File: config.mk
export PLATFORM = asap7
export DESIGN_NAME = uart_tx_arbiter
export DESIGN_NICKNAME = d
export VERILOG_FILES = /design/src/rtl/uart_arb_pkg.sv /design/src/rtl/rr_pick.sv /design/src/rtl/uart_tx_arbiter.sv
export SDC_FILE = /design/constraint.sdc
export NUM_CORES = 1
export LEC_CHECK = 0
export ABC_AREA = 1
export ABC_CLOCK_PERIOD_IN_PS = 410
export BUFFER_PORTS_ARGS = -buffer_cell BUFx2_ASAP7_75t_R
export CORE_UTILIZATION = 58
export CORNER = BC
export CTS_CLUSTER_DIAMETER = 25
export DETAILED_ROUTE_END_ITERATION = 8
export PLACE_DENSITY = 0.95
export REMOVE_ABC_BUFFERS = 1
export SKIP_CTS_REPAIR_TIMING = 1
export SLEW_MARGIN = 10
export SYNTH_ARGS = -nofsm -noshare
export SYNTH_HDL_FRONTEND = slang
export SYNTH_SLANG_ARGS = --single-unit
File: constraint.sdc
# times in ps, capacitances in fF
create_clock -name clk -period 410 [get_ports clk]
set_clock_uncertainty 20 [all_clocks]
set_input_delay 20.5 -clock clk [delete_from_list [all_inputs] [get_ports clk]]
set_output_delay 20.5 -clock clk [all_outputs]
set_load 0.5 [all_outputs]
File: src/rtl/uart_arb_pkg.sv
// Shared types and helpers for the UART transmit arbiter and its round-robin picker.
package uart_arb_pkg;

    localparam int unsigned UART_BYTE_W = 8;

    typedef enum logic [1:0] {
        StIdle,
        StSend,
        StWaitStart,
        StWaitDone
    } arb_state_e;

    // Index width for n items; never less than 1 so single-entry vectors stay legal.
    function automatic int unsigned clog2(input int unsigned n);
        int unsigned r;
        r = 1;
        for (int unsigned i = 1; i < 32; i++) begin
            if ((32'd1 << i) < n) r = i + 1;
        end
        return r;
    endfunction

endpackage

File: src/rtl/rr_pick.sv
// Combinational round-robin picker: first set request after ptr, wrapping modulo NREQ.
module rr_pick #(
    parameter int unsigned NREQ  = 4,
    parameter int unsigned IDX_W = 2
) (
    input  logic [NREQ-1:0]  req_i,
    input  logic [IDX_W-1:0] ptr_i,
    output logic             valid_o,
    output logic [NREQ-1:0]  onehot_o,
    output logic [IDX_W-1:0] idx_o
);

    always_comb begin
        int unsigned cand;
        valid_o  = 1'b0;
        onehot_o = '0;
        idx_o    = '0;
        cand     = 0;
        for (int unsigned i = 1; i <= NREQ; i++) begin
            cand = (32'(ptr_i) + i) % NREQ;
            if (!valid_o && req_i[IDX_W'(cand)]) begin
                valid_o                 = 1'b1;
                onehot_o[IDX_W'(cand)] = 1'b1;
                idx_o                   = IDX_W'(cand);
            end
        end
    end

endmodule

File: src/rtl/uart_tx_arbiter.sv
// Round-robin sharing of one UART transmitter between NREQ byte producers.
// Define UART_ARB_PACKET_LOCK_EN to hold the grant on one requester until its req_last byte.
module uart_tx_arbiter
    import uart_arb_pkg::*;
#(
    parameter int unsigned NREQ          = 4,
    parameter int unsigned IDX_W         = clog2(NREQ),
    parameter int unsigned START_TIMEOUT = 15
) (
    input  logic                        clk,
    input  logic                        rst_n,
    input  logic [NREQ-1:0]             req_valid,
    input  logic [UART_BYTE_W*NREQ-1:0] req_data,
    input  logic [NREQ-1:0]             req_last,
    output logic [NREQ-1:0]             req_ready,
    output logic [IDX_W-1:0]            grant_idx,
    output logic                        send,
    output logic [UART_BYTE_W-1:0]      tx_data,
    input  logic                        tx_busy,
    output logic                        timeout_err
);

    localparam int unsigned     CNT_W   = clog2(START_TIMEOUT + 1);
    localparam logic [CNT_W-1:0] CNT_MAX = CNT_W'(START_TIMEOUT);

    arb_state_e             state_q, state_d;
    logic                   send_q, send_d;
    logic [UART_BYTE_W-1:0] tx_data_q, tx_data_d;
    logic [IDX_W-1:0]       grant_q, grant_d;
    logic [IDX_W-1:0]       ptr_q, ptr_d;
    logic [CNT_W-1:0]       cnt_q, cnt_d, cnt_inc;
    logic                   tout_q, tout_d;

    logic [NREQ-1:0]        pick_mask;
    logic                   pick_valid;
    logic [NREQ-1:0]        pick_onehot;
    logic [IDX_W-1:0]       pick_idx;
    logic [UART_BYTE_W-1:0] pick_data;

`ifdef UART_ARB_PACKET_LOCK_EN
    logic            lock_q, lock_d;
    logic [NREQ-1:0] lock_onehot;

    // ptr_q always names the last winner, i.e. the requester holding the lock.
    assign lock_onehot = NREQ'(1) << ptr_q;
    assign pick_mask   = lock_q ? (req_valid & lock_onehot) : req_valid;
`else
    logic unused_last;

    assign unused_last = ^req_last;
    assign pick_mask   = req_valid;
`endif

    rr_pick #(
        .NREQ (NREQ),
        .IDX_W(IDX_W)
    ) u_pick (
        .req_i   (pick_mask),
        .ptr_i   (ptr_q),
        .valid_o (pick_valid),
        .onehot_o(pick_onehot),
        .idx_o   (pick_idx)
    );

    always_comb begin
        pick_data = '0;
        for (int unsigned i = 0; i < NREQ; i++) begin
            if (pick_onehot[i]) pick_data = pick_data | req_data[i*UART_BYTE_W +: UART_BYTE_W];
        end
    end

    assign cnt_inc = cnt_q + CNT_W'(1);

    always_comb begin
        state_d   = state_q;
        send_d    = 1'b0;
        tx_data_d = tx_data_q;
        grant_d   = grant_q;
        ptr_d     = ptr_q;
        cnt_d     = cnt_q;
        tout_d    = 1'b0;
`ifdef UART_ARB_PACKET_LOCK_EN
        lock_d    = lock_q;
`endif
        unique case (state_q)
            StIdle: begin
                if (pick_valid) begin
                    tx_data_d = pick_data;
                    grant_d   = pick_idx;
                    ptr_d     = pick_idx;
                    send_d    = 1'b1;
                    state_d   = StSend;
`ifdef UART_ARB_PACKET_LOCK_EN
                    lock_d    = ~|(req_last & pick_onehot);
`endif
                end
            end
            StSend: begin
                cnt_d   = '0;
                state_d = StWaitStart;
            end
            StWaitStart: begin
                if (tx_busy) begin
                    state_d = StWaitDone;
                end else begin
                    cnt_d = cnt_inc;
                    // Give up on a transmitter that never acknowledged the byte.
                    if (cnt_inc == CNT_MAX) begin
                        tout_d  = 1'b1;
                        state_d = StIdle;
`ifdef UART_ARB_PACKET_LOCK_EN
                        lock_d  = 1'b0;
`endif
                    end
                end
            end
            StWaitDone: begin
                if (!tx_busy) state_d = StIdle;
            end
            default: state_d = StIdle;
        endcase
    end

    always_ff @(posedge clk) begin
        if (!rst_n) begin
            state_q   <= StIdle;
            send_q    <= 1'b0;
            tx_data_q <= '0;
            grant_q   <= '0;
            ptr_q     <= IDX_W'(NREQ - 1);
            cnt_q     <= '0;
            tout_q    <= 1'b0;
`ifdef UART_ARB_PACKET_LOCK_EN
            lock_q    <= 1'b0;
`endif
        end else begin
            state_q   <= state_d;
            send_q    <= send_d;
            tx_data_q <= tx_data_d;
            grant_q   <= grant_d;
            ptr_q     <= ptr_d;
            cnt_q     <= cnt_d;
            tout_q    <= tout_d;
`ifdef UART_ARB_PACKET_LOCK_EN
            lock_q    <= lock_d;
`endif
        end
    end

    assign req_ready   = (state_q == StIdle) ? pick_onehot : '0;
    assign grant_idx   = grant_q;
    assign send        = send_q;
    assign tx_data     = tx_data_q;
    assign timeout_err = tout_q;

endmodule

* Yosys cells after proc, flatten, opt, wreduce, memory -nomap -nowiden *
Index checks and enable logic that the tools add are counted.

word-level totals
  flip-flop bits (word level) = 20
  output and inout port bits = 16
  word-level logic and storage cells = 95

cells by class
  add/sub/neg operators = 5
  magnitude comparators = 8
  equality and inequality tests = 8
  muxes and demuxes = 42
  bitwise logic cells = 8
  reductions and logical operators = 17

operator list
  cell                   count
  $mux W8                4
  $mux W4                6
  $or A8 B8 Y8           3
  $mux W2                8
  $mux W1                14
  $lt A2 B3 Y1 const B   4
  $or A4 B4 Y4           3
  $bmux W1 S2            4
  $demux W1 S2           4
  $ge A2 B1 Y1 const B   4
  $pmux W2 S4            1
  $pmux W4 S2            1
  $logic_and A1 B1 Y1    7
  $ne A2 B2 Y1 const B   3
  $reduce_and A2 Y1      3
  $add A2 B1 Y2 const B  2
  $add A2 B2 Y2 const B  2
  $add A4 B1 Y4 const B  1
  $eq A2 B2 Y1 const B   2
  $eq A4 B4 Y1 const B   1
  $logic_not A1 Y1       3
  $ne A3 B3 Y1 const B   1
  $reduce_and A3 Y1      1
  $reduce_or A3 Y1       1
  other kinds (4)        5

* Depth between registers and ports, before layout *
Gate-level depths: netlist of run 1.

  depth in word-level cells = 20
  gate-level depth with buffers = 14

* By module *
Synthesis of run 1 repeated with hierarchy kept, for this count alone.

unflattened totals
  cells, all modules = 229
  area, all modules = 26.244 sq um

modules (own cells, without submodules)
  module           times used  cells an instance  area each (sq um)  sequential area each (sq um)
  uart_tx_arbiter  1           144                17.583             5.832
  rr_pick          1           85                 8.661              0.000

* Worst setup path before layout of run 1 *
Ideal clock, no wire load.

  path kind = register -> register
  start point = reg ptr_q[0]
  end point = reg tx_data_q[0], in the netlist tx_data[0]
  library setup time = 15.4 ps
  data arrival time = 226.1 ps
  slack = 148.5 ps
  cell stages (with the launch flop) = 14
  buffers on the path = 3
  clock period less this slack = 261.5 ps
  path through = DFFHQNx1 > BUFx6f > BUFx12f > OAI21x1 > NAND2x1 > NAND2x2 > NOR2x2 > NAND2x2 > NOR2x2 > NOR2x2 > INVx2 > BUFx6f > AO21x1 > AOI21x1

on the way
  word-level cells in the longest chain between the ends = 20

RTL lines
  element                                                                line                    RTL
  from (decl)                                                            uart_tx_arbiter.sv:30   logic [IDX_W-1:0] ptr_q, ptr_d;
  from (signal assigned)                                                 uart_tx_arbiter.sv:130  ptr_q <= IDX_W'(NREQ - 1);
  from (signal assigned)                                                 uart_tx_arbiter.sv:141  ptr_q <= ptr_d;
  parallel branches: the longest is 20 deep, another holds $lt A2 B3 Y1  n/a
  to (signal assigned)                                                   uart_tx_arbiter.sv:139  tx_data_q <= tx_data_d;
  to (decl)                                                              uart_tx_arbiter.sv:28   logic [UART_BYTE_W-1:0] tx_data_q, tx_data_d;

Parallel ways; which one is timed is not known. The select of a mux whose other input is x is not followed.
A chain may end at the register's enable or synchronous reset.

* Worst setup path after layout of run 1 *
  start point = reg ptr_q[0]
  end point = out req_ready[2]

on the way
  word-level cells in the longest chain between the ends = 14

RTL lines
  element                                                                line                    RTL
  parallel branches: the longest is 12 deep, another holds $lt A2 B3 Y1  n/a
  $mux W4 (*)                                                            rr_pick.sv:21           if (!valid_o && req_i[IDX_W'(cand)]) begin
  $mux W4 (*)                                                            uart_tx_arbiter.sv:150  assign req_ready = (state_q == StIdle) ? pick_onehot : '0;
  to (decl)                                                              uart_tx_arbiter.sv:15   output logic [NREQ-1:0] req_ready,

Every way passes the cells marked *. The select of a mux whose other input is x is not followed.

==> out/summary.md, run 1 <==
- 641 µm — Total Routed Length
- 68.6% — remaining max-slew budget at the tightest pin
- no — setup repair after global routing missed its margin
- 4.51 mV — peak supply drop
- NAND2x1_ASAP7_75t_R — cell mode on critical path
- 26.4 µm² — Netlist Area Pre-Place
- 8.54% — Tot GR Track Use
- 0.498 — routability congestion estimate
- 340 ps — data arrival time at the worst-slack endpoint
- 0 — number of setup violations in the final report
- reg -> out — start-to-end type of the worst setup path
- 79 ps — Slowest Stage Delay on Critical Path
- finished clean — result of the run
- 60.9% — starting density of the core
- 54 — number of input and output port buffers inserted
- 855 µm — global-route wire length before repair
- DFFHQNx1_ASAP7_75t_R, AOI21x1_ASAP7_75t_R, NAND2x1_ASAP7_75t_R, OAI21x1_ASAP7_75t_R, NOR2x1_ASAP7_75t_R — cells taking the most area after synthesis
- 2 — maximum clock path buffer count
- 2630 MHz — Fmax
- 22.1% — Synth top area share
- 35 ps — Clock Latency Late Sink
- 59 — total I/O pin count
- 340 µm — total M3 wirelength after detailed routing
- 2404 — DR vias
- 3 — number of buffers created by CTS
- 92.8% — final worst-path cycle share
- 1.64 µm — WL/cell
- BUFx2_ASAP7_75t_R — cell at the root of the clock tree
- 241 — gate count of the mapped netlist
- 381 ps — shortest clock period the worst path allows after layout
- 58 ps — internal reg-to-reg setup slack
- 386 — post-layout net count
- 8.75 µm — Horiz. Die Dim
- 6.16 — vias per cell
- 30.9 µm² — post-placement cell area
- 3 — Pre-antenna DRT Iters
- in -> reg — Tightest Hold Check Type
- 20.1 nW — Leak
- built — clock tree from TritonCTS
- 24 — Site Rows
- 34.8 µm² — Non-Filler Cell Area, Final
- 20 — register bit total from synthesis
- 171 — number of fillers in the final layout
- 2004 — number of global-route vias before repair
- 15 — pin count of the biggest net entering global routing
- 0 ps — setup total negative slack
- 40.4% — share of final-layout standard cells stronger than drive strength 1
- 43.4 µm² — core area
- primary output — CP Capture Type
- 20 — Clock Sink Count
- 31.7% — growth of design area from synthesis to finish
- 206 µm — routed length on M2
- NAND2x1 > OAI21x1 > NAND2x1 > NAND2x2 > NOR2x2 > NAND2x2 > OR3x1 > NAND2x1 > AND2x2 > BUFx2 — ordered list of cells on the worst path
- 370 ps — worst path required time
- flip-flop — startpoint types
- 0 — Final Hold Fails
- 0 — residual overflow from global routing
- 0 — diode insertion count for antenna repair
- 13 — critical-path maximum fanout
- 0 — max-slew violation count
- 21400 nW/µm² — power per standard cell area
- DFFHQNx1_ASAP7_75t_R — cell with the biggest individual delay on the critical path
- 1 — Yosys warnings
- 8.75 µm — die span in y
- 422 µm — half-perimeter wire length of the detailed placement result
- 0 — Maximum Capacitance Violations
- 0.110 µm² — average cell area after synthesis
- 62 µm — M4 Wirelength
- 0 — residual DRC count
- 1 — maximum level of the CTS H-tree
- 30 — unique cell type count in the Yosys netlist
- 76.5 µm² — area of the die
- 101 ps — slew of the pin with the lowest slew margin
- 22.1% — sequential fraction of the synthesis area
- 0 — residual antenna-violating net count after detailed routing
- 35 — drt initial violations
- DFFHQNx1_ASAP7_75t_R — dominant cell type by area after synthesis
- 28 ps — clock-pin slew on the worst setup and hold paths
==> power breakdown <==
group,internal (mW),total [mW],leakage (nW),switching [mW]
Combinational,0.231,0.569,16.7,0.338
Sequential,0.115,0.140,3.19,0.0248
Clock,0.0114,0.0369,0.179,0.0255
Total,0.358,0.746,20.1,0.388
==> logic make-up (layout without fill, tap and decap cells) <==
logic type | after synthesis | after routing | synth area share, %
compound gates | 85 | 85 | 36.3
xor+xnor | 2 | 2 | 1.27
buf+inv | 56 | 157 | 11.9
flops | 20 | 20 | 22.1
simple gates | 78 | 78 | 28.5
==> layer usage <==
layer | vias up | GRT usage, % | share of wire (%)
M7 | - | 0 | 0
M6 | 0 | 0 | 0
M5 | 0 | 2.92 | 4.8
M4 | 32 | 1.93 | 9.7
M3 | 160 | 17.7 | 53
M2 | 1244 | 18.6 | 32
M1 | 968 | - | -
==> final cells by class <==
cell class                      count  area, µm²  share of cell area (%)
Clock buffer                        3      0.219                   0.629
Clock inverter                      1     0.0729                   0.210
Inverter                           49       2.22                    6.37
Multi-Input combinational cell    165       17.5                    50.2
Sequential cell                    20       5.83                    16.8
Tap cell                           48       1.40                    4.02
Timing Repair Buffer              104       7.60                    21.8
==> sequential cells by signal (all words and copies together) (netlist names) <==
| signal | count |
|---|---|
| cnt_q | 4 |
| state_q | 2 |
| timeout_err | 1 |
| send | 1 |
| grant_idx | 2 |
| ptr_q | 2 |
| tx_data | 8 |
==> stage by stage <==
stage | utilization (%) | hold WS [ps] | instances | worst slack [ps] | power [mW]
floorplan | - | 0.504 | 234 | 86.4 | 0.563
global placement | 71.3 | 17.5 | 337 | 78.9 | 0.631
detailed placement | 71.3 | 17.8 | 337 | 74.7 | 0.638
CTS | 71.9 | -22.8 | 341 | 32.4 | 0.672
global route | 80.2 | 0.790 | 390 | 17.7 | 0.769
finish | 80.2 | 1.15 | 390 | 29.4 | 0.746
==> cell usage after synthesis <==
cell type and instances:
BUFx4f_ASAP7_75t_R 1, INVx1_ASAP7_75t_R 46, OA211x2_ASAP7_75t_R 2, AND5x1_ASAP7_75t_R 1
INVx2_ASAP7_75t_R 2, OR3x1_ASAP7_75t_R 1, OR2x2_ASAP7_75t_R 1, AND2x2_ASAP7_75t_R 9
NAND2x1_ASAP7_75t_R 29, AOI211x1_ASAP7_75t_R 1, BUFx12f_ASAP7_75t_R 1, NAND3x1_ASAP7_75t_R 2
AO32x1_ASAP7_75t_R 1, NOR2x2_ASAP7_75t_R 4, AOI21x1_ASAP7_75t_R 41, DFFHQNx1_ASAP7_75t_R 20
AO21x1_ASAP7_75t_R 14, BUFx3_ASAP7_75t_R 2, NOR2x1_ASAP7_75t_R 24, AND3x1_ASAP7_75t_R 1
AOI221x1_ASAP7_75t_R 1, BUFx2_ASAP7_75t_R 1, OR4x1_ASAP7_75t_R 1, BUFx6f_ASAP7_75t_R 2
INVx4_ASAP7_75t_R 1, OA21x2_ASAP7_75t_R 5, XNOR2x2_ASAP7_75t_R 1, OAI21x1_ASAP7_75t_R 20
XOR2x1_ASAP7_75t_R 1, NAND2x2_ASAP7_75t_R 5
==> worst paths after layout <==
check                        start                 endpoint  cells after the start
max          ptr_q[0]$_SDFFE_PN1P_             req_ready[2]                     10
min                   req_data[12]  tx_data[4]$_SDFFE_PN0P_                      6
max reg2reg  ptr_q[0]$_SDFFE_PN1P_  tx_data[5]$_SDFFE_PN0P_                     13
min reg2reg  cnt_q[0]$_SDFFE_PN0P_   timeout_err$_SDFF_PP0_                      1
==> critical path: cells and delay by family (launching register included) <==
| kind | cells | cell delay (ps) |
|---|---|---|
| AND/OR/NAND/NOR | 8 | 185 |
| flip-flops | 1 | 79 |
| AO/OA/AOI/OAI | 1 | 22 |
| buffers and inverters | 1 | 13 |
==> placed cells by master, fill, tap and decap left out <==
master and n:
OR4x1_ASAP7_75t_R 1, INVx1_ASAP7_75t_R 46, AOI21x1_ASAP7_75t_R 41, NAND2x2_ASAP7_75t_R 5, AND3x1_ASAP7_75t_R 1, OAI21x1_ASAP7_75t_R 20, NOR2x2_ASAP7_75t_R 4, OA21x2_ASAP7_75t_R 5
INVx4_ASAP7_75t_R 1, AND2x2_ASAP7_75t_R 9, BUFx2_ASAP7_75t_R 106, AND5x1_ASAP7_75t_R 1, XNOR2x2_ASAP7_75t_R 1, AOI221x1_ASAP7_75t_R 1, OA211x2_ASAP7_75t_R 2, XOR2x1_ASAP7_75t_R 1
NAND3x1_ASAP7_75t_R 2, BUFx3_ASAP7_75t_R 1, INVx2_ASAP7_75t_R 2, INVx3_ASAP7_75t_R 1, AO32x1_ASAP7_75t_R 1, AO21x1_ASAP7_75t_R 14, NAND2x1_ASAP7_75t_R 29, DFFHQNx1_ASAP7_75t_R 20
OR3x1_ASAP7_75t_R 1, OR2x2_ASAP7_75t_R 1, NOR2x1_ASAP7_75t_R 24, AOI211x1_ASAP7_75t_R 1
No activity file was read; power rests on OpenSTA's default activity.
==> inputs of run 2 (changes only) <==
==> constraint.sdc (replaced) <==
# times in ps, capacitances in fF
create_clock -name clk -period 410 [get_ports clk]
set_clock_uncertainty 20 [all_clocks]
set_input_delay 20.5 -clock clk [delete_from_list [all_inputs] [get_ports clk]]
set_output_delay 20.5 -clock clk [all_outputs]
set_load 5 [all_outputs]
==> run 2 against run 1 <==
Net effect:
- register-to-register slack improved by 6 ps
- via count fell by 1.6%
- sequential power barely moved
- sequential share of layout area fell by 0.11 points
- final area rose by 0.67%
- total power rose by 6.6%
- combinational power rose by 8.6%
==> out/summary.md, run 2 (same netlist as run 1, synthesis figures left out) <==
- BUFx2_ASAP7_75t_R — cell at the root of the clock tree, unchanged
- 22700 nW/µm² — power per standard cell area, was 21400 nW/µm²
- 20.2 nW — Leak, was 20.1 nW
- 28 ps — clock-pin slew on the worst setup and hold paths, about the same
- 40.9% — share of final-layout standard cells stronger than drive strength 1, was 40.4%
- 1 — number of buffers and inverters on the critical path, unchanged
- 43.4 µm² — core area, unchanged
- 0.497 — routability congestion estimate, was 0.498
- 59 — total I/O pin count, unchanged
- 1 — maximum level of the CTS H-tree, unchanged
- 15 — pin count of the biggest net entering global routing, unchanged
- 54 — number of input and output port buffers inserted, unchanged
- 8.75 µm — Horiz. Die Dim, unchanged
- 389 — post-layout net count, was 386
- flip-flop — startpoint types, unchanged
- 8 — number of flip-flops in the largest register, unchanged
- primary output — CP Capture Type, unchanged
- 6.02 — vias per cell, was 6.16
- 0 — diode insertion count for antenna repair, unchanged
- 338 — Placed Cells, was 337
- 8.63% — Tot GR Track Use, was 8.54%
- 36 ps — Clock Latency Late Sink, was 35 ps
- 1.10 ps — Post-Route Hold Slack, was 1.15 ps
- 863 µm — global-route wire length before repair, was 855 µm
- simple AND/OR/NAND/NOR gates — Top Family by Delay on Critical Path, unchanged
- 3 — Pre-antenna DRT Iters, unchanged
- 20 — Clock Sink Count, unchanged
- 69.9% — remaining max-slew budget at the tightest pin, was 68.6%
- 364 ps — shortest clock period the worst path allows after layout, was 381 ps
- 2750 MHz — Fmax, was 2630 MHz
- 24 — Site Rows, unchanged
- 1.65 µm — WL/cell, was 1.64 µm
- 60.9% — starting density of the core, unchanged
- 96.4 ps — slew of the pin with the lowest slew margin, was 101 ps
- 76.5 µm² — area of the die, unchanged
- in -> reg — Tightest Hold Check Type, unchanged
- 0 — residual DRC count, unchanged
- 0 — residual antenna-violating net count after detailed routing, unchanged
- 8.75 µm — die span in y, unchanged
- 370 ps — worst path required time, about the same
- 0 — residual overflow from global routing, unchanged
- 0 — Maximum Capacitance Violations, unchanged
- 168 — number of fillers in the final layout, was 171
- BUFx2_ASAP7_75t_R, INVx1_ASAP7_75t_R, AOI21x1_ASAP7_75t_R, NAND2x1_ASAP7_75t_R, NOR2x1_ASAP7_75t_R — leading cell types in the layout, fill and taps excluded, unchanged
- 647 µm — Total Routed Length, was 641 µm
- 3 — number of buffers created by CTS, unchanged
- 2366 — DR vias, was 2404
- BUFx2_ASAP7_75t_R — most frequent standard cell in the layout excluding fill and tap cells, unchanged
- DFFHQNx1_ASAP7_75t_R — cell with the biggest individual delay on the critical path, unchanged
- 58 µm — M4 Wirelength, was 62 µm
- 0 — Final Hold Fails, unchanged
- 393 — final cell count without fillers, was 390
- 76 ps — Slowest Stage Delay on Critical Path, was 79 ps
- 344 µm — total M3 wirelength after detailed routing, was 340 µm
- 2032 — number of global-route vias before repair, was 2004
- 0 — max-slew violation count, unchanged
- reg -> out — start-to-end type of the worst setup path, unchanged
- 0 ps — setup total negative slack, unchanged
- 32 — drt initial violations, was 35
- 324 ps — data arrival time at the worst-slack endpoint, was 340 ps
- 5.27 mV — peak supply drop, was 4.51 mV
- NAND2x1 > OAI21x1 > NAND2x1 > NAND2x2 > NOR2x2 > NAND2x2 > NOR2x1 > NOR2x1 > AOI21x1 > BUFx2 — ordered list of cells on the worst path, was NAND2x1 > OAI21x1 > NAND2x1 > NAND2x2 > NOR2x2 > NAND2x2 > OR3x1 > NAND2x1 > AND2x2 > BUFx2
- built — clock tree from TritonCTS, unchanged
- 88.8% — final worst-path cycle share, was 92.8%
- 32.6% — growth of design area from synthesis to finish, was 31.7%
- 210 µm — routed length on M2, was 206 µm
- finished clean — result of the run, unchanged
- no — setup repair after global routing missed its margin, unchanged
- 12 — critical-path maximum fanout, was 13
- 2 — maximum clock path buffer count, unchanged
- 422 µm — half-perimeter wire length of the detailed placement result, unchanged
- 0 — number of setup violations in the final report, unchanged
## run 2: cell types whose count changed in the layout (fill, tap and decap cells not counted)
| cell | change |
|---|---|
| BUFx2_ASAP7_75t_R | +2 |
| BUFx3_ASAP7_75t_R | +1 |
## run 2: power by group
part | leakage, nW | internal [mW] | total [mW] | switching, mW
registers | 3.19 | 0.115 | 0.139 | 0.0241
logic | 16.8 | 0.241 | 0.618 | 0.377
clock network | 0.179 | 0.0114 | 0.0375 | 0.0261
## run 2: per-stage QoR
step / setup slack, ps / area, µm² / util (%) / total power [mW]
2_1_floorplan: 86.4 / 25.5 / - / 0.602
3_3_place_gp: 84.4 / 31.0 / 71.5 / 0.674
3_5_place_dp: 80.9 / 31.0 / 71.5 / 0.681
4_1_cts: 48.0 / 31.3 / 72.1 / 0.716
5_1_grt: 37.3 / 35.0 / 80.7 / 0.821
6_report: 45.8 / 35.0 / 80.7 / 0.795
## run 2: path summary, 6_finish.rpt
check,from,to,slack [ps],cells after the start
setup / recovery,ptr_q[0]$_SDFFE_PN1P_,req_ready[0],46,10
hold / removal,req_data[9],tx_data[1]$_SDFFE_PN0P_,1,6
setup reg to reg,ptr_q[0]$_SDFFE_PN1P_,tx_data[5]$_SDFFE_PN0P_,63,13
hold reg to reg,grant_idx[0]$_SDFFE_PN0P_,grant_idx[0]$_SDFFE_PN0P_,30,3
## run 2: tightest hold or removal path, cell delays in order
cell and delay [ps]:
BUFx2_ASAP7_75t_R 10, INVx1_ASAP7_75t_R 6, AOI21x1_ASAP7_75t_R 6, NOR2x1_ASAP7_75t_R 9, AOI21x1_ASAP7_75t_R 7, BUFx2_ASAP7_75t_R 12
## run 2: cell type report
| cell class | count | area (µm²) | share of cell area, % |
|---|---|---|---|
| clock buffer | 3 | 0.219 | 0.624 |
| clock inverter | 1 | 0.0729 | 0.208 |
| inverter | 49 | 2.22 | 6.33 |
| multi-input combinational | 165 | 17.5 | 49.8 |
| sequential | 20 | 5.83 | 16.7 |
| tap | 48 | 1.40 | 4.00 |
| timing repair buffer | 107 | 7.83 | 22.4 |
## run 2: metal layers
| layer | track usage (%) | up-vias | part of all wire, % |
|---|---|---|---|
| M1 | - | 974 | - |
| M2 | 18.9 | 1217 | 32 |
| M3 | 17.4 | 143 | 53 |
| M4 | 2.41 | 32 | 9.0 |
| M5 | 3.09 | 0 | 5.1 |
| M6 | 0 | 0 | 0 |
| M7 | 0 | - | 0 |
==> inputs of run 3 (changes only) <==
--- a/config.mk
+++ b/config.mk
@@ -7,13 +7,14 @@
 export LEC_CHECK = 0
 export ABC_AREA = 1
 export ABC_CLOCK_PERIOD_IN_PS = 410
-export BUFFER_PORTS_ARGS = -buffer_cell BUFx2_ASAP7_75t_R
-export CORE_UTILIZATION = 58
+export CORE_UTILIZATION = 60
 export CORNER = BC
 export CTS_CLUSTER_DIAMETER = 25
 export DETAILED_ROUTE_END_ITERATION = 8
-export PLACE_DENSITY = 0.95
+export DONT_BUFFER_PORTS = 1
+export PLACE_DENSITY = 0.89
 export REMOVE_ABC_BUFFERS = 1
+export SETUP_SLACK_MARGIN = 15.0
 export SKIP_CTS_REPAIR_TIMING = 1
 export SLEW_MARGIN = 10
 export SYNTH_ARGS = -nofsm -noshare
==> run 3 against run 2 <==
Net effect:
- worst hold slack better by 0.45 ps
- sequential cell count stayed put
- non-clock buffer count is 47 lower
- register-to-register slack worse by 21 ps
- fmax is 4.2% lower
- cell count is 12% lower
- routed wire length is 12% lower
- core utilization is 6.9 points lower
- clock power is 13% lower
- count of clock-buffer cells in the layout stayed put
- sequential power hardly changed
- combinational power is 2% lower
==> out/summary.md, run 3 (same netlist as run 1, synthesis figures left out) <==
- 3 — number of buffers created by CTS, unchanged
- 3 — Pre-antenna DRT Iters, unchanged
- 34 ps — Clock Latency Late Sink, was 36 ps
- 6.32 — vias per cell, was 6.02
- simple AND/OR/NAND/NOR gates — Top Family by Delay on Critical Path, unchanged
- BUFx2_ASAP7_75t_R, INVx1_ASAP7_75t_R, AOI21x1_ASAP7_75t_R, NAND2x1_ASAP7_75t_R, NOR2x1_ASAP7_75t_R — leading cell types in the layout, fill and taps excluded, unchanged
- DFFHQNx1_ASAP7_75t_R — cell with the biggest individual delay on the critical path, unchanged
- 1766 — number of global-route vias before repair, was 2032
- in -> reg — Tightest Hold Check Type, unchanged
- 0 — residual overflow from global routing, unchanged
- 1.65 µm — WL/cell, about the same
- timeout_err$_SDFF_PP0_ — end of the worst hold path, was tx_data[1]$_SDFFE_PN0P_
- 790 µm — global-route wire length before repair, was 863 µm
- 1 — maximum level of the CTS H-tree, unchanged
- primary output — CP Capture Type, unchanged
- 283 — Placed Cells, was 338
- 0.782 mW — total power consumption of the routed design, was 0.795 mW
- BUFx2_ASAP7_75t_R — cell at the root of the clock tree, unchanged
- 0 ps — setup total negative slack, unchanged
- 8 — number of flip-flops in the largest register, unchanged
- 2630 MHz — Fmax, was 2750 MHz
- 0 — max-slew violation count, unchanged
- 31.5 µm² — Non-Filler Cell Area, Final, was 35.0 µm²
- 83 ps — Slowest Stage Delay on Critical Path, was 76 ps
- 0 — Final Hold Fails, unchanged
- 0 — residual DRC count, unchanged
- 0 — number of setup violations in the final report, unchanged
- finished clean — result of the run, unchanged
- 2179 — DR vias, was 2366
- 3 — number of stages on the worst hold path, was 6
- 342 — post-layout net count, was 389
- 4.66 mV — peak supply drop, was 5.27 mV
- 8.06% — Tot GR Track Use, was 8.63%
- 64.4% — remaining max-slew budget at the tightest pin, was 69.9%
- tx_data[2]$_SDFFE_PN0P_ — worst flop-to-flop path endpoint, was tx_data[5]$_SDFFE_PN0P_
- 19.3% — growth of design area from synthesis to finish, was 32.6%
- NAND2x1_ASAP7_75t_R — cell mode on critical path
- 15 — pin count of the biggest net entering global routing, unchanged
- 380 ps — shortest clock period the worst path allows after layout, was 364 ps
- 370 ps — worst path required time, about the same
- 27.0 µm² — post-placement cell area, was 31.0 µm²
- 0 — Maximum Capacitance Violations, unchanged
- 23 — drt initial violations, was 32
- 0.500 — routability congestion estimate, was 0.497
- 31.3% — share of final-layout standard cells stronger than drive strength 1, was 40.9%
- 1.55 ps — Post-Route Hold Slack, was 1.10 ps
- 397 µm — half-perimeter wire length of the detailed placement result, was 422 µm
- 340 ps — data arrival time at the worst-slack endpoint, was 324 ps
- ptr_q[0]$_SDFFE_PN1P_ — Reg2Reg Launch Point, unchanged
- 42.7 µm² — core area, was 43.4 µm²
- flip-flop — startpoint types, unchanged
- 74.6 µm² — area of the die, was 76.5 µm²
- 59 — total I/O pin count, unchanged
- BUFx2_ASAP7_75t_R — most frequent standard cell in the layout excluding fill and tap cells, unchanged
- no — setup repair after global routing missed its margin, unchanged
- 568 µm — Total Routed Length, was 647 µm
- 24800 nW/µm² — power per standard cell area, was 22700 nW/µm²
- 92.7% — final worst-path cycle share, was 88.8%
- 0 — diode insertion count for antenna repair, unchanged
- 114 ps — slew of the pin with the lowest slew margin, was 96.4 ps
- 2 — maximum clock path buffer count, unchanged
- reg -> out — start-to-end type of the worst setup path, unchanged
- 15 — depth of the worst register-to-register path, was 13
- 8.64 µm — Horiz. Die Dim, was 8.75 µm
- 8.64 µm — die span in y, was 8.75 µm
- 212 — number of fillers in the final layout, was 168
- 61.9% — starting density of the core, was 60.9%
- NAND2x1 > OAI21x1 > NAND2x1 > NAND2x2 > NOR2x2 > NAND2x2 > OR3x1 > NAND2x1 > AND2x2 — ordered list of cells on the worst path, was NAND2x1 > OAI21x1 > NAND2x1 > NAND2x2 > NOR2x2 > NAND2x2 > NOR2x1 > NOR2x1 > AOI21x1 > BUFx2
- 0 — residual antenna-violating net count after detailed routing, unchanged
- 0 — number of buffers and inverters on the critical path, was 1
- 24 — Site Rows, unchanged
- 43 ps — internal reg-to-reg setup slack, was 63 ps
- 24 ps — clock-pin slew on the worst setup and hold paths, was 28 ps
- 14 — critical-path maximum fanout, was 12
- 345 — final cell count without fillers, was 393
- built — clock tree from TritonCTS, unchanged
- 20 — Clock Sink Count, unchanged
- rst_n — Worst Min Path Start, was req_data[9]
- 18.2 nW — Leak, was 20.2 nW
- 0 — number of input and output port buffers inserted, was 54
[run 3: area by class of cell]
class	count	area, µm²	share of cell area (%)
Multi-Input combinational cell	165	17.5	55.4
Timing Repair Buffer	60	4.39	13.9
Inverter	49	2.22	7.03
Tap cell	48	1.40	4.44
Clock buffer	3	0.219	0.694
Sequential cell	20	5.83	18.5
[run 3: routing by layer]
| metal | vias to the layer above | GRT usage, % | wire (µm) |
|---|---|---|---|
| M7 | - | 0 | 0 |
| M6 | 0 | 0 | 0 |
| M5 | 0 | 2.68 | 22 |
| M4 | 27 | 3.65 | 63 |
| M3 | 132 | 14.8 | 287 |
| M2 | 1141 | 18.2 | 194 |
| M1 | 879 | - | - |
[run 3: worst min-delay path: stages]
cell,delay [ps]
BUFx2_ASAP7_75t_R,10
BUFx2_ASAP7_75t_R,18
AND5x1_ASAP7_75t_R,20
[run 3: worst max path at each step]
stage | cells after the start | end | slack (ps) | start
2_1_floorplan | 11 | ptr_q[1]$_SDFFE_PN1P_ | 86 | ptr_q[0]$_SDFFE_PN1P_
3_3_place_gp | 11 | ptr_q[1]$_SDFFE_PN1P_ | 74 | ptr_q[0]$_SDFFE_PN1P_
3_5_place_dp | 11 | ptr_q[1]$_SDFFE_PN1P_ | 70 | ptr_q[0]$_SDFFE_PN1P_
4_1_cts | 9 | req_ready[2] | 33 | ptr_q[0]$_SDFFE_PN1P_
5_1_grt | 9 | req_ready[2] | 21 | ptr_q[0]$_SDFFE_PN1P_
6_report | 9 | req_ready[2] | 30 | ptr_q[0]$_SDFFE_PN1P_
[run 3: metrics by stage]
stage,util (%),worst slack [ps]
after detailed placement,63.2,70.3
final,73.8,29.9
after global routing,73.8,21.2
after global placement,63.2,74.2
after floorplan,-,86.4
after CTS,63.7,32.5
[run 3: power by group]
group | total, mW | internal, mW | switching [mW]
Clock | 0.0328 | 0.0101 | 0.0227
Sequential | 0.141 | 0.115 | 0.0257
Combinational | 0.608 | 0.238 | 0.370
